## src/rtl/mem_stage_ctrl.sv

```systemverilog
// Memory-stage sequencer in front of data_memory: splits 32-bit accesses into two
// 16-bit words, owns the stack pointer and returns load/pop data to the pipeline.
module mem_stage_ctrl #(
    parameter logic [31:0] SP_RESET = 32'h0000_07FF
) (
    input  logic        clk,
    input  logic        rst,
    input  logic        ReqValid,
    input  logic        MemRead,
    input  logic        MemWrite,
    input  logic        Push,
    input  logic        Pop,
    input  logic        Wide,
    input  logic [31:0] AluAddress,
    input  logic [31:0] StoreData,
    output logic [31:0] Address,
    output logic [15:0] DataIn,
    output logic        MemoryRead,
    output logic        MemoryWrite,
    input  logic [15:0] DataOut,
    output logic        Stall,
    output logic [31:0] LoadData,
    output logic        LoadValid,
    output logic [31:0] SP
);

    localparam int unsigned AddrW = 32;
    localparam int unsigned WordW = 16;
    localparam int unsigned DataW = 32;

    typedef enum logic {
        IDLE   = 1'b0,
        SECOND = 1'b1
    } state_e;

    state_e state;
    state_e nextState;

    logic [WordW-1:0] lowHalf;

    logic doPush;
    logic doPop;
    logic doStore;
    logic doLoad;
    logic reqActive;
    logic isRead;
    logic isWrite;
    logic inSecond;
    logic lastWord;
    logic [AddrW-1:0] spStep;

    // Priority decode Push > Pop > MemWrite > MemRead; reset kills any access in flight.
    assign doPush    = ReqValid && Push;
    assign doPop     = ReqValid && !Push && Pop;
    assign doStore   = ReqValid && !Push && !Pop && MemWrite;
    assign doLoad    = ReqValid && !Push && !Pop && !MemWrite && MemRead;
    assign isRead    = doPop || doLoad;
    assign isWrite   = doPush || doStore;
    assign reqActive = (isRead || isWrite) && !rst;
    assign inSecond  = (state == SECOND);
    assign lastWord  = reqActive && (inSecond || !Wide);
    assign spStep    = Wide ? AddrW'(2) : AddrW'(1);

    // State register
    always_ff @(posedge clk) begin
        if (rst) begin
            state <= IDLE;
        end else begin
            state <= nextState;
        end
    end

    // Next-state logic
    always_comb begin
        nextState = IDLE;
        case (state)
            IDLE: begin
                if (reqActive && Wide) begin
                    nextState = SECOND;
                end
            end
            SECOND: nextState = IDLE;
            default: nextState = IDLE;
        endcase
    end

    // Memory-side outputs; request inputs are re-read in SECOND since upstream holds them under Stall.
    always_comb begin
        Address     = '0;
        DataIn      = '0;
        MemoryRead  = 1'b0;
        MemoryWrite = 1'b0;
        Stall       = 1'b0;
        if (reqActive) begin
            MemoryRead  = isRead;
            MemoryWrite = isWrite;
            Stall       = Wide && !inSecond;
            if (doPush) begin
                // Wide push stores the high half at SP first so the low half ends up lower in memory.
                Address = inSecond ? (SP - AddrW'(1)) : SP;
                DataIn  = (Wide && !inSecond) ? StoreData[DataW-1:WordW] : StoreData[WordW-1:0];
            end else if (doPop) begin
                Address = inSecond ? (SP + AddrW'(2)) : (SP + AddrW'(1));
            end else begin
                Address = inSecond ? (AluAddress + AddrW'(1)) : AluAddress;
                if (doStore) begin
                    DataIn = inSecond ? StoreData[DataW-1:WordW] : StoreData[WordW-1:0];
                end
            end
        end
    end

    // Stack pointer, read capture and load result
    always_ff @(posedge clk) begin
        if (rst) begin
            SP        <= SP_RESET;
            LoadData  <= '0;
            LoadValid <= 1'b0;
            lowHalf   <= '0;
        end else begin
            LoadValid <= lastWord && isRead;
            if (reqActive && isRead && Wide && !inSecond) begin
                lowHalf <= DataOut;
            end
            if (lastWord && isRead) begin
                LoadData <= Wide ? {DataOut, lowHalf} : {WordW'(0), DataOut};
            end
            if (lastWord && doPush) begin
                SP <= SP - spStep;
            end else if (lastWord && doPop) begin
                SP <= SP + spStep;
            end
        end
    end

endmodule

```

## config.mk

```make
export PLATFORM = ihp-sg13g2
export DESIGN_NAME = mem_stage_ctrl
export DESIGN_NICKNAME = d
export VERILOG_FILES = /design/src/rtl/mem_stage_ctrl.sv
export SDC_FILE = /design/constraint.sdc
export NUM_CORES = 1
export LEC_CHECK = 0
export CORE_MARGIN = 20
export CORE_UTILIZATION = 50
export CTS_CLUSTER_SIZE = 6
export DETAILED_ROUTE_END_ITERATION = 10
export DONT_BUFFER_PORTS = 1
export HOLD_SLACK_MARGIN = 0.06
export MAX_ROUTING_LAYER = Metal4
export PLACE_DENSITY_LB_ADDON = 0.08
export SKIP_CTS_REPAIR_TIMING = 1
export SYNTH_ARGS = -nofsm -noshare
export SYNTH_HDL_FRONTEND = slang
export SYNTH_SLANG_ARGS = --single-unit
```

## constraint.sdc

```tcl
create_clock -name clk -period 5.8 [get_ports clk]
set_input_delay 1.16 -clock clk [delete_from_list [all_inputs] [get_ports clk]]
set_output_delay 1.16 -clock clk [all_outputs]
set_load 0.02 [all_outputs]
```

==> tab_implementation.tex, run 1 <==
\begin{tabular}{lr}
\hline
Metric & Value \\
\hline
\multicolumn{2}{l}{\textbf{Synth}} \\
Synthesis-stage register bit count & 82 \\
Register area share after synthesis & 28.2\% \\
Gate Count Post-Synth & 1,102 \\
Largest area contributor in the netlist & dfrbpq\_1 \\
Avg Cell Area, Syn & 12.9 µm² \\
Proportion of netlist area held by the largest area contributor & 28.2\% \\
Library cells used by synthesis & 37 \\
Total of warnings raised by yosys & 1 \\
Synthesized cell area & 14,300 µm² \\
Ranking of synthesized cells by area & dfrbpq\_1 28\%, a21oi\_1 6.8\%, nor2\_1 6.1\% \\
\multicolumn{2}{l}{\textbf{Drt}} \\
Number of vias in the routed layout & 8,021 \\
Sum of Metal4 wire segment lengths after detailed routing & 1010 µm \\
Routed wire length & 37,300 µm \\
Drt initial violations & 451 \\
Amount of wire on Metal3 after detailed routing & 18,900 µm \\
Detailed-routing wirelength on Metal2 & 17,400 µm \\
Number of nets with antenna violations after routing & 0 \\
Number of vias per cell after detailed routing & 6.76 \\
Remaining design rule violation count & 0 \\
Pre-antenna DRT Iters & 4 \\
Routed length per placed instance & 31.4 µm \\
\multicolumn{2}{l}{\textbf{Clocking}} \\
Number of sinks handled by clock tree synthesis & 82 \\
Clock latency on the worst-skew pair & 300 ps \\
H-tree depth & 4 \\
Clock slew seen by the registers of the worst setup and hold paths & 30 ps \\
Max Root-Sink Buffers & 2 \\
TritonCTS clock tree & built \\
Root Buffer Master & buf\_8 \\
Number of buffers added by the clock tree synthesis step & 17 \\
\multicolumn{2}{l}{\textbf{Timing}} \\
Unrepaired setup endpoints after global routing & no \\
FMAX & 250 MHz \\
Final sum of negative setup slack & 0 ps \\
Final clock skew & 7.24 ps \\
Final period demand of the worst path & 3990 ps \\
Slew of the pin with the lowest slew margin & 722 ps \\
Max-fanout violation count & 1 \\
Final Slew Violations & 0 \\
Worst hold margin & 293 ps \\
Setup-failing EPs final & 0 \\
Final hold vios & 0 \\
Period utilisation layout & 68.9\% \\
Worst slew margin relative to its limit & 71.2\% \\
\multicolumn{2}{l}{\textbf{Floorplanning}} \\
DIE AREA & 43,700 µm² \\
Core Box Area & 27,400 µm² \\
Starting density of the core & 52.1\% \\
Die Wd & 209 µm \\
Die extent in y & 209 µm \\
Tapcell count & 0 \\
\# IOs & 204 \\
Placement row count & 43 \\
\multicolumn{2}{l}{\textbf{Power}} \\
Cell-internal power & 0.00126 W \\
Leakage power total & 800 nW \\
Reported net switching power & 0.000339 W \\
Total power per unit cell area & 105 nW/µm² \\
Largest voltage drop on the vdd net & 2.27 mV \\
Part of the total power dissipated in sequential elements & 49.5\% \\
Fraction of power spent switching nets & 21.1\% \\
Relative contribution of combinational cells to total power & 12.2\% \\
Relative contribution of the clock network to total power & 38.4\% \\
\multicolumn{2}{l}{\textbf{Run}} \\
Total of max-cap violations & 0 \\
\multicolumn{2}{l}{\textbf{Run status}} \\
Run status & complete, but fails checks \\
Violated checks & fanout limit \\
\multicolumn{2}{l}{\textbf{Final layout}} \\
Fraction of layout instances using a drive strength above 1 & 3.54\% \\
Area added between synthesis and finish & 6.75\% \\
Post-route design area & 15,200 µm² \\
Antenna Diode Count & 0 \\
Commonest cells after routing, fill and taps aside & 120 x nor2\_1, 107 x a21oi\_1, 102 x nand2\_1 \\
Most common cell after layout, fill and taps aside & nor2\_1 \\
Net count reported at finish & 1,262 \\
\multicolumn{2}{l}{\textbf{GRT}} \\
Antenna violations before repair & 0 \\
Via count of the first global-routing pass & 8,000 \\
Overall routing resource usage & 15.2\% \\
Residual overflow from global routing & 0 \\
Global-route wire length before repair & 56,000 µm \\
Maximum number of pins on one net before global-route repair & 93 \\
\multicolumn{2}{l}{\textbf{Worst setup path}} \\
Startpoint-to-endpoint class of the critical path & input port to primary output \\
Worst path max stage delay & 380 ps \\
Largest fanout on the critical path & 8 \\
Worst EP arrival & 2830 ps \\
CP max stage cell & a221oi\_1 \\
Worst endpoint required time & 4640 ps \\
Critical Path End Type & primary output \\
Ordered list of cells on the worst path & nand4\_1 > nor2\_2 > and4\_2 > buf\_1 > and4\_2 > nand2\_1 > xor2\_1 > a221oi\_1 \\
Cell type with the highest occurrence count on the critical path & and4\_2 \\
Element type at the critical path start & input port \\
\multicolumn{2}{l}{\textbf{Placement}} \\
Placed cell areas & 14,400 µm² \\
GP Congestion & 0.742 \\
DP Wirelength & 29,900 µm \\
Number of port buffers & 0 \\
\multicolumn{2}{l}{\textbf{Min path}} \\
Type of the most critical hold path & register to register \\
\hline
\end{tabular}
## logic make-up after synthesis
logic type             Yosys count  share of synthesized area [%]
multiplexers                    20                           2.54
AND/OR/NAND/NOR                538                           34.8
buffers and inverters          137                           8.51
XOR/XNOR                        86                           8.75
flip-flops                      82                           28.2
other                            1                         0.0509
AO/OA/AOI/OAI                  238                           17.2
## worst max-delay path: cells and delay by family
family / cells / cell delay, ps
buffers and inverters: 1 / 170
AO/OA/AOI/OAI: 1 / 380
XOR/XNOR: 1 / 110
AND/OR/NAND/NOR: 5 / 1010
## state kept, by name, indices dropped and copies added, names as in the netlist
name / flops
inSecond: 1
LoadData: 32
LoadValid: 1
SP: 32
lowHalf: 16
## through the flow
stage	total power, W	worst slack [ps]	utilization, %	instances
2_1_floorplan	0.000963	2180	-	1183
3_3_place_gp	0.000993	1850	52.6	1155
3_5_place_dp	0.000993	1810	52.6	1155
4_1_cts	0.00162	1810	55.6	1186
5_1_grt	0.00166	1640	55.6	1186
6_report	0.00161	1810	55.6	1186
## final cells by class
type,instances,area (µm²)
inverters,15,81.6
clock buffers,17,749
tie cells,82,595
multi-input cells,882,9030
clock inverters,14,76.2
fillers,1665,12200
flip-flops and latches,82,4020
repair buffers,94,682
## metal layers
metal | vias to the layer above | share of wire [%] | GRT usage (%)
Metal1 | 4010 | - | -
Metal5 | - | 0 | -
Metal3 | 193 | 51 | 19.6
Metal2 | 3818 | 47 | 24.8
Metal4 | 0 | 2.7 | 0.0402
## power groups by stage
stage | combinational, W | clock (W) | sequential, W
after floorplan | 0.000167 | 0 | 0.000796
after global placement | 0.000191 | 0 | 0.000801
after detailed placement | 0.000192 | 0 | 0.000802
after CTS | 0.000193 | 0.000629 | 0.000795
after global routing | 0.000215 | 0.000647 | 0.000796
final | 0.000195 | 0.000616 | 0.000794
## synth_stat cells (all sizes together)
cell,count
nor2,125
buf,122
a21oi,107
nand2,104
dfrbpq,82
nand3,63
nor3,59
o21ai,57
xnor2,51
a221oi,38
xor2,35
nand4,30
nand2b,26
and2,23
nor4,23
a22oi,22
mux2,20
nor2b,16
inv,15
a21o,14
or2,14
and3,13
and4,12
or3,11
or4,10
nand3b,9
tiehi,1
## final timing paths
| kind | start | end | slack, ps | cells past startpoint |
|---|---|---|---|---|
| setup / recovery | AluAddress[2] | Address[30] | 1810 | 8 |
| hold / removal | lowHalf[12] | lowHalf[12] | 290 | 2 |
| setup reg to reg | inSecond | LoadData[0] | 3700 | 9 |
| hold reg to reg | lowHalf[12] | lowHalf[12] | 290 | 2 |
No activity file was read; power rests on OpenSTA's default activity.
==> run 2: changes to the inputs <==
--- a/config.mk
+++ b/config.mk
@@ -5,6 +5,7 @@
 export SDC_FILE = /design/constraint.sdc
 export NUM_CORES = 1
 export LEC_CHECK = 0
+export ABC_AREA = 1
 export CORE_MARGIN = 20
 export CORE_UTILIZATION = 50
 export CTS_CLUSTER_SIZE = 6
==> constraint.sdc (replaced) <==
create_clock -name clk -period 3.2 [get_ports clk]
set_input_delay 0.64 -clock clk [delete_from_list [all_inputs] [get_ports clk]]
set_output_delay 0.64 -clock clk [all_outputs]
set_load 0.02 [all_outputs]
==> tab_implementation.tex, run 2 <==
\begin{tabular}{lr}
\hline
Metric & Value \\
\hline
\multicolumn{2}{l}{\textbf{Timing}} \\
Worst Slack Setup Final & -245 ps (was 1810 ps) \\
Unrepaired setup endpoints after global routing & yes (was no) \\
Final Slew Violations & 0 (unchanged) \\
Worst slew margin relative to its limit & 79.8\% (was 71.2\%) \\
Final hold vios & 0 (unchanged) \\
Max-fanout violation count & 1 (unchanged) \\
FMAX & 290 MHz \\
Final period demand of the worst path & 3450 ps \\
Setup-failing EPs final & 11 (was 0) \\
Final clock skew & 9.71 ps (was 7.24 ps) \\
Slew of the pin with the lowest slew margin & 508 ps (was 722 ps) \\
Period utilisation layout & 108\% \\
\multicolumn{2}{l}{\textbf{GRT}} \\
Antenna violations before repair & 0 (unchanged) \\
GR Util Metal3 & 19.7\% (was 19.6\%) \\
Overall routing resource usage & 15.2\% (about the same) \\
Maximum number of pins on one net before global-route repair & 52 (was 93) \\
Via count of the first global-routing pass & 8,526 (was 8,000) \\
Metal4 track demand over resource & 0\% (was 0.0402\%) \\
Residual overflow from global routing & 0 (unchanged) \\
Routing layer with the top usage in global route & Metal2 (unchanged) \\
Global-route wire length before repair & 54,500 µm (was 56,000 µm) \\
GR Util Metal2 & 24.7\% (was 24.8\%) \\
\multicolumn{2}{l}{\textbf{Final layout}} \\
Most common cell after layout, fill and taps aside & nand2\_1 (was nor2\_1) \\
Register Area & 4020 µm² (about the same) \\
Area added between synthesis and finish & 17.1\% (was 6.75\%) \\
Antenna Diode Count & 0 (unchanged) \\
Area of combinational cells with multiple inputs & 8530 µm² (was 9030 µm²) \\
Number of filler cells placed in the layout & 1,639 (was 1,665) \\
Fraction of layout instances using a drive strength above 1 & 7.94\% (was 3.54\%) \\
Registers with the most flip-flops & LoadData: 32 flops, SP: 32 flops, lowHalf: 16 flops (unchanged) \\
Net count reported at finish & 1,549 (was 1,262) \\
Commonest cells after routing, fill and taps aside & 218 x nand2\_1, 170 x buf\_1, 158 x inv\_1 (was 120 x nor2\_1, 107 x a21oi\_1, 102 x nand2\_1) \\
\multicolumn{2}{l}{\textbf{Worst setup path}} \\
Element type at the critical path start & input port (unchanged) \\
CP startpoint & AluAddress[1] (was AluAddress[2]) \\
Largest fanout on the critical path & 3 (was 8) \\
RR Startpoint & inSecond (unchanged) \\
Startpoint-to-endpoint class of the critical path & input port to primary output (unchanged) \\
Critical Path End Type & primary output (unchanged) \\
Worst EP arrival & 2810 ps (was 2830 ps) \\
Worst endpoint required time & 2560 ps (was 4640 ps) \\
\multicolumn{2}{l}{\textbf{Synth}} \\
Library cells used by synthesis & 32 (was 37) \\
Primary FF master, synth & dfrbpq\_1 (unchanged) \\
Synthesized cell area & 14,000 µm² (was 14,300 µm²) \\
Gate Count Post-Synth & 1,250 (was 1,102) \\
Synthesis-stage register bit count & 82 (unchanged) \\
Commonest cells in the synthesized netlist & 219 x nand2\_1, 149 x inv\_1, 146 x a21oi\_1, 137 x nor2\_1, 120 x o21ai\_1 (was 120 x nor2\_1, 107 x a21oi\_1, 102 x nand2\_1, 82 x buf\_1, 82 x dfrbpq\_1) \\
Proportion of netlist area held by the largest area contributor & 28.7\% (was 28.2\%) \\
Largest area contributor in the netlist & dfrbpq\_1 (unchanged) \\
Total of warnings raised by yosys & 1 (unchanged) \\
Register area share after synthesis & 28.7\% (was 28.2\%) \\
Ranking of synthesized cells by area & dfrbpq\_1 29\%, nand2\_1 11\%, a21oi\_1 9.5\% (was dfrbpq\_1 28\%, a21oi\_1 6.8\%, nor2\_1 6.1\%) \\
Leading cell type by number of instances after synthesis & nand2\_1 (was nor2\_1) \\
Avg Cell Area, Syn & 11.2 µm² (was 12.9 µm²) \\
\multicolumn{2}{l}{\textbf{Drt}} \\
Number of vias per cell after detailed routing & 5.80 (was 6.76) \\
Drt initial violations & 338 (was 451) \\
Remaining design rule violation count & 0 (unchanged) \\
Routed length per placed instance & 24.6 µm (was 31.4 µm) \\
Routed wire length & 36,200 µm (was 37,300 µm) \\
Pre-antenna DRT Iters & 4 (unchanged) \\
Number of vias in the routed layout & 8,548 (was 8,021) \\
Number of nets with antenna violations after routing & 0 (unchanged) \\
\multicolumn{2}{l}{\textbf{Floorplanning}} \\
Tapcell count & 0 (unchanged) \\
DIE AREA & 43,000 µm² (was 43,700 µm²) \\
Starting density of the core & 51.6\% (was 52.1\%) \\
Die extent in y & 207 µm (was 209 µm) \\
Core Box Area & 27,200 µm² (was 27,400 µm²) \\
Placement row count & 43 (unchanged) \\
Die Wd & 207 µm (was 209 µm) \\
\# IOs & 204 (unchanged) \\
\multicolumn{2}{l}{\textbf{Placement}} \\
DP Wirelength & 29,900 µm (about the same) \\
GP Congestion & 0.689 (was 0.742) \\
Number of port buffers & 0 (unchanged) \\
Post-placement worst setup slack & -213 ps (was 1810 ps) \\
\multicolumn{2}{l}{\textbf{Clocking}} \\
H-tree depth & 4 (unchanged) \\
Number of sinks handled by clock tree synthesis & 82 (unchanged) \\
Clock latency on the worst-skew pair & 300 ps (about the same) \\
Number of buffers added by the clock tree synthesis step & 17 (unchanged) \\
Root Buffer Master & buf\_8 (unchanged) \\
TritonCTS clock tree & built (unchanged) \\
Clock slew seen by the registers of the worst setup and hold paths & 30 ps (about the same) \\
Max Root-Sink Buffers & 2 (unchanged) \\
\multicolumn{2}{l}{\textbf{Power}} \\
Total power per unit cell area & 178 nW/µm² (was 105 nW/µm²) \\
Largest voltage drop on the vdd net & 2.78 mV (was 2.27 mV) \\
Total power after layout & 0.00293 W (was 0.00161 W) \\
Leakage power total & 722 nW (was 800 nW) \\
\multicolumn{2}{l}{\textbf{Run status}} \\
Violated checks & fanout limit, setup timing (was fanout limit) \\
Run status & complete, but fails checks (unchanged) \\
\multicolumn{2}{l}{\textbf{Run}} \\
Total of max-cap violations & 0 (unchanged) \\
\multicolumn{2}{l}{\textbf{Min path}} \\
Type of the most critical hold path & register to register (unchanged) \\
Startpoint of the lowest-slack hold path & lowHalf[0] (was lowHalf[12]) \\
\hline
\end{tabular}
-- run 2: cells by family (layout without fill, tap and decap cells) --
family	after synthesis	after routing	share of synthesized area, %
simple gates	549	549	32.1
compound gates	312	312	21.5
buf+inv	243	385	11.1
flops	82	82	28.7
xor+xnor	63	63	6.53
other cells	1	82	0.0518
-- run 2: path summary, 6_finish.rpt --
path	end	cells past startpoint	slack, ps
worst max-delay path	Address[29]	26	-250
worst min-delay path	lowHalf[0]	2	330
worst max register to register	SP[31]	23	600
worst min register to register	lowHalf[0]	2	330
-- run 2: layout make-up --
type                       count  share of cell area, %
timing repair buffer         203                   9.66
clock buffer                  17                   4.57
clock inverter                14                  0.465
inverter                     151                   5.09
sequential                    82                   24.5
tie                           82                   3.63
multi-input combinational    924                   52.0
-- run 2: report_power, final --
| group | switching [W] | total, W | internal (W) |
|---|---|---|---|
| registers | 0.0000250 | 0.00143 | 0.00140 |
| clock network | 0.000355 | 0.00112 | 0.000761 |
| logic | 0.000253 | 0.000380 | 0.000127 |
| total | 0.000633 | 0.00293 | 0.00229 |
-- run 2: layer usage --
| metal | routed length, µm | share of wire (%) |
|---|---|---|
| Metal2 | 17200 | 47 |
| Metal3 | 18200 | 50 |
| Metal4 | 842 | 2.3 |
| Metal5 | 0 | 0 |
-- run 2: critical path, stage by stage --
cell and delay (ps):
nand3_1 100, nor2_2 80, nand4_1 110, buf_2 120, nor2_2 70, nand2_2 60
nor2_2 70, nand2_2 60, nor2_2 70, nand2_2 60, nor2b_2 80, nand2_2 60
nor2_2 70, nand2_2 60, inv_2 30, nand3_1 100, nor2_2 90, nand2_2 70
nor2_2 90, nand3_1 120, nor2_2 100, buf_1 80, nand4_1 110, nand2_1 60
nand3_1 100, a21oi_2 150
-- run 2: per-stage QoR --
step	hold slack [ps]	cell area [µm²]	setup TNS (ps)	cells	utilization, %
CTS	332	16100	-1820	1450	59.3
finish	330	16400	-1780	1473	60.4
floorplan	310	14600	-563	1331	-
global placement	322	15300	-409	1419	56.3
detailed placement	326	15300	-1400	1419	56.3
global route	355	16400	-4330	1473	60.4
==> run 3: changes to the inputs <==
--- a/config.mk
+++ b/config.mk
@@ -14,6 +14,7 @@
 export HOLD_SLACK_MARGIN = 0.06
 export MAX_ROUTING_LAYER = Metal4
 export PLACE_DENSITY_LB_ADDON = 0.08
+export REMOVE_ABC_BUFFERS = 1
 export SKIP_CTS_REPAIR_TIMING = 1
 export SYNTH_ARGS = -nofsm -noshare
 export SYNTH_HDL_FRONTEND = slang
==> constraint.sdc (replaced) <==
create_clock -name clk -period 3.02 [get_ports clk]
set_input_delay 0.604 -clock clk [delete_from_list [all_inputs] [get_ports clk]]
set_output_delay 0.604 -clock clk [all_outputs]
set_load 0.02 [all_outputs]
==> tab_implementation.tex, run 3 (synthesized netlist as in run 2, its figures left out) <==
\begin{tabular}{lr}
\hline
Metric & Value \\
\hline
\multicolumn{2}{l}{\textbf{GRT}} \\
Maximum number of pins on one net before global-route repair & 52 (unchanged) \\
Via count of the first global-routing pass & 8,647 (was 8,526) \\
Global-route wire length before repair & 54,200 µm (was 54,500 µm) \\
Antenna violations before repair & 0 (unchanged) \\
Residual overflow from global routing & 0 (unchanged) \\
Overall routing resource usage & 15.0\% (was 15.2\%) \\
\multicolumn{2}{l}{\textbf{Drt}} \\
Number of nets with antenna violations after routing & 0 (unchanged) \\
Drt initial violations & 499 (was 338) \\
Pre-antenna DRT Iters & 5 (was 4) \\
Detailed-routing wirelength on Metal2 & 16,900 µm (was 17,200 µm) \\
Sum of Metal4 wire segment lengths after detailed routing & 1130 µm (was 842 µm) \\
Routed wire length & 36,500 µm (was 36,200 µm) \\
Highest routed layer & Metal4 (unchanged) \\
Amount of wire on Metal3 after detailed routing & 18,400 µm (was 18,200 µm) \\
Routed length per placed instance & 24.1 µm (was 24.6 µm) \\
Number of vias in the routed layout & 8,767 (was 8,548) \\
Number of vias per cell after detailed routing & 5.80 (about the same) \\
Remaining design rule violation count & 0 (unchanged) \\
\multicolumn{2}{l}{\textbf{Final layout}} \\
Fraction of layout instances using a drive strength above 1 & 9.52\% (was 7.94\%) \\
Net count reported at finish & 1,588 (was 1,549) \\
Commonest cells after routing, fill and taps aside & 218 x nand2\_1, 182 x buf\_1, 156 x inv\_1 (was 218 x nand2\_1, 170 x buf\_1, 158 x inv\_1) \\
Cell Count, Final, Fillers Out & 1,512 (was 1,473) \\
Antenna Diode Count & 0 (unchanged) \\
Number of filler cells placed in the layout & 1,602 (was 1,639) \\
Registers with the most flip-flops & LoadData: 32 flops, SP: 32 flops, lowHalf: 16 flops (unchanged) \\
Area added between synthesis and finish & 19.3\% (was 17.1\%) \\
Most common cell after layout, fill and taps aside & nand2\_1 (unchanged) \\
\multicolumn{2}{l}{\textbf{Run}} \\
Total of max-cap violations & 0 (unchanged) \\
\multicolumn{2}{l}{\textbf{Power}} \\
Largest voltage drop on the vdd net & 7.85 mV (was 2.78 mV) \\
Total power after layout & 0.00310 W (was 0.00293 W) \\
Leakage power total & 712 nW (was 722 nW) \\
Total power per unit cell area & 186 nW/µm² (was 178 nW/µm²) \\
\multicolumn{2}{l}{\textbf{Timing}} \\
FMAX & 279 MHz \\
Setup-failing EPs final & 14 (was 11) \\
Final clock skew & 6.02 ps (was 9.71 ps) \\
Final period demand of the worst path & 3590 ps \\
Final Slew Violations & 0 (unchanged) \\
Worst slew margin relative to its limit & 84.5\% (was 79.8\%) \\
Max-fanout violation count & 1 (unchanged) \\
Final hold vios & 0 (unchanged) \\
Slew of the pin with the lowest slew margin & 389 ps (was 508 ps) \\
Period utilisation layout & 119\% \\
Unrepaired setup endpoints after global routing & yes (unchanged) \\
Worst Slack Setup Final & -567 ps (was -245 ps) \\
\multicolumn{2}{l}{\textbf{Clocking}} \\
TritonCTS clock tree & built (unchanged) \\
Clock slew seen by the registers of the worst setup and hold paths & 30 ps (about the same) \\
Max Root-Sink Buffers & 2 (unchanged) \\
H-tree depth & 4 (unchanged) \\
Number of sinks handled by clock tree synthesis & 82 (unchanged) \\
Clock latency on the worst-skew pair & 290 ps (was 300 ps) \\
Number of buffers added by the clock tree synthesis step & 17 (unchanged) \\
Root Buffer Master & buf\_8 (unchanged) \\
\multicolumn{2}{l}{\textbf{Placement}} \\
Total instance count after detailed placement & 1,439 (was 1,419) \\
GP Congestion & 0.668 (was 0.689) \\
Number of port buffers & 0 (unchanged) \\
DP Wirelength & 29,600 µm (was 29,900 µm) \\
Post-placement worst setup slack & -364 ps (was -213 ps) \\
\multicolumn{2}{l}{\textbf{Worst setup path}} \\
Largest fanout on the critical path & 2 (was 3) \\
Worst endpoint required time & 2420 ps (was 2560 ps) \\
CP max stage cell & a221oi\_1 (was a21oi\_2) \\
Worst path max stage delay & 140 ps (was 150 ps) \\
Worst R2R Setup Slack & 500 ps (was 600 ps) \\
Element type at the critical path start & input port (unchanged) \\
Cell type with the highest occurrence count on the critical path & buf\_1 (was nor2\_2) \\
Critical Path End Type & primary output (unchanged) \\
Worst EP arrival & 2980 ps (was 2810 ps) \\
Startpoint-to-endpoint class of the critical path & input port to primary output (unchanged) \\
\multicolumn{2}{l}{\textbf{Run status}} \\
Violated checks & fanout limit, setup timing (unchanged) \\
Run status & complete, but fails checks (unchanged) \\
\multicolumn{2}{l}{\textbf{Floorplanning}} \\
Tapcell count & 0 (unchanged) \\
Die Wd & 207 µm (unchanged) \\
DIE AREA & 43,000 µm² (unchanged) \\
Core Box Area & 27,200 µm² (unchanged) \\
Placement row count & 43 (unchanged) \\
\# IOs & 204 (unchanged) \\
Starting density of the core & 51.6\% (unchanged) \\
Die extent in y & 207 µm (unchanged) \\
\multicolumn{2}{l}{\textbf{Min path}} \\
Type of the most critical hold path & register to register (unchanged) \\
\hline
\end{tabular}
==> run 3: cell count changes in the layout (fill, tap and decap cells not counted), moves of 2 or more <==
cell | before | now
buf_2 | 27 | 56
a21oi_2 | 9 | 4
buf_1 | 170 | 182
inv_2 | 7 | 9
nor2_1 | 130 | 127
nor2_2 | 22 | 25
a21oi_1 | 138 | 143
inv_1 | 158 | 156
==> run 3: worst paths after layout <==
check | start | depth (start not counted) | endpoint
setup / recovery | AluAddress[1] | 32 | Address[2]
hold / removal | lowHalf[4] | 2 | lowHalf[4]
setup reg to reg | inSecond | 20 | SP[31]
hold reg to reg | lowHalf[4] | 2 | lowHalf[4]
==> run 3: cell type report <==
class	count	area [µm²]	share of cell area, %
Tie cell	82	595	3.56
Clock inverter	14	76.2	0.456
Multi-Input combinational cell	924	8530	51.0
Timing Repair Buffer	242	1900	11.4
Inverter	151	838	5.02
Sequential cell	82	4020	24.1
Clock buffer	17	749	4.49
==> run 3: worst max-delay path: cells and delay by family <==
family          cells  cell delay [ps]
compound gates      2              210
buf+inv            28             1990
simple gates        2              160
==> run 3: power breakdown <==
group	internal, W	switching [W]
Clock	0.000806	0.000374
Combinational	0.000138	0.000268
Sequential	0.00149	0.0000265
==> run 3: routing by layer <==
metal   vias up  track usage (%)
Metal2     3978             23.8
Metal1     4595                -
Metal3      194             19.7
Metal5        -                -
Metal4        0            0.104
==> run 3: metrics by stage <==
step / instance area, µm² / utilization (%) / TNS [ps] / hold WS, ps
after floorplan: 13900 / - / -58540 / 312
after global placement: 15400 / 56.9 / -2060 / 322
after detailed placement: 15400 / 56.9 / -2790 / 325
after CTS: 16300 / 59.9 / -3030 / 337
after global routing: 16700 / 61.5 / -7460 / 345
final: 16700 / 61.5 / -4630 / 333
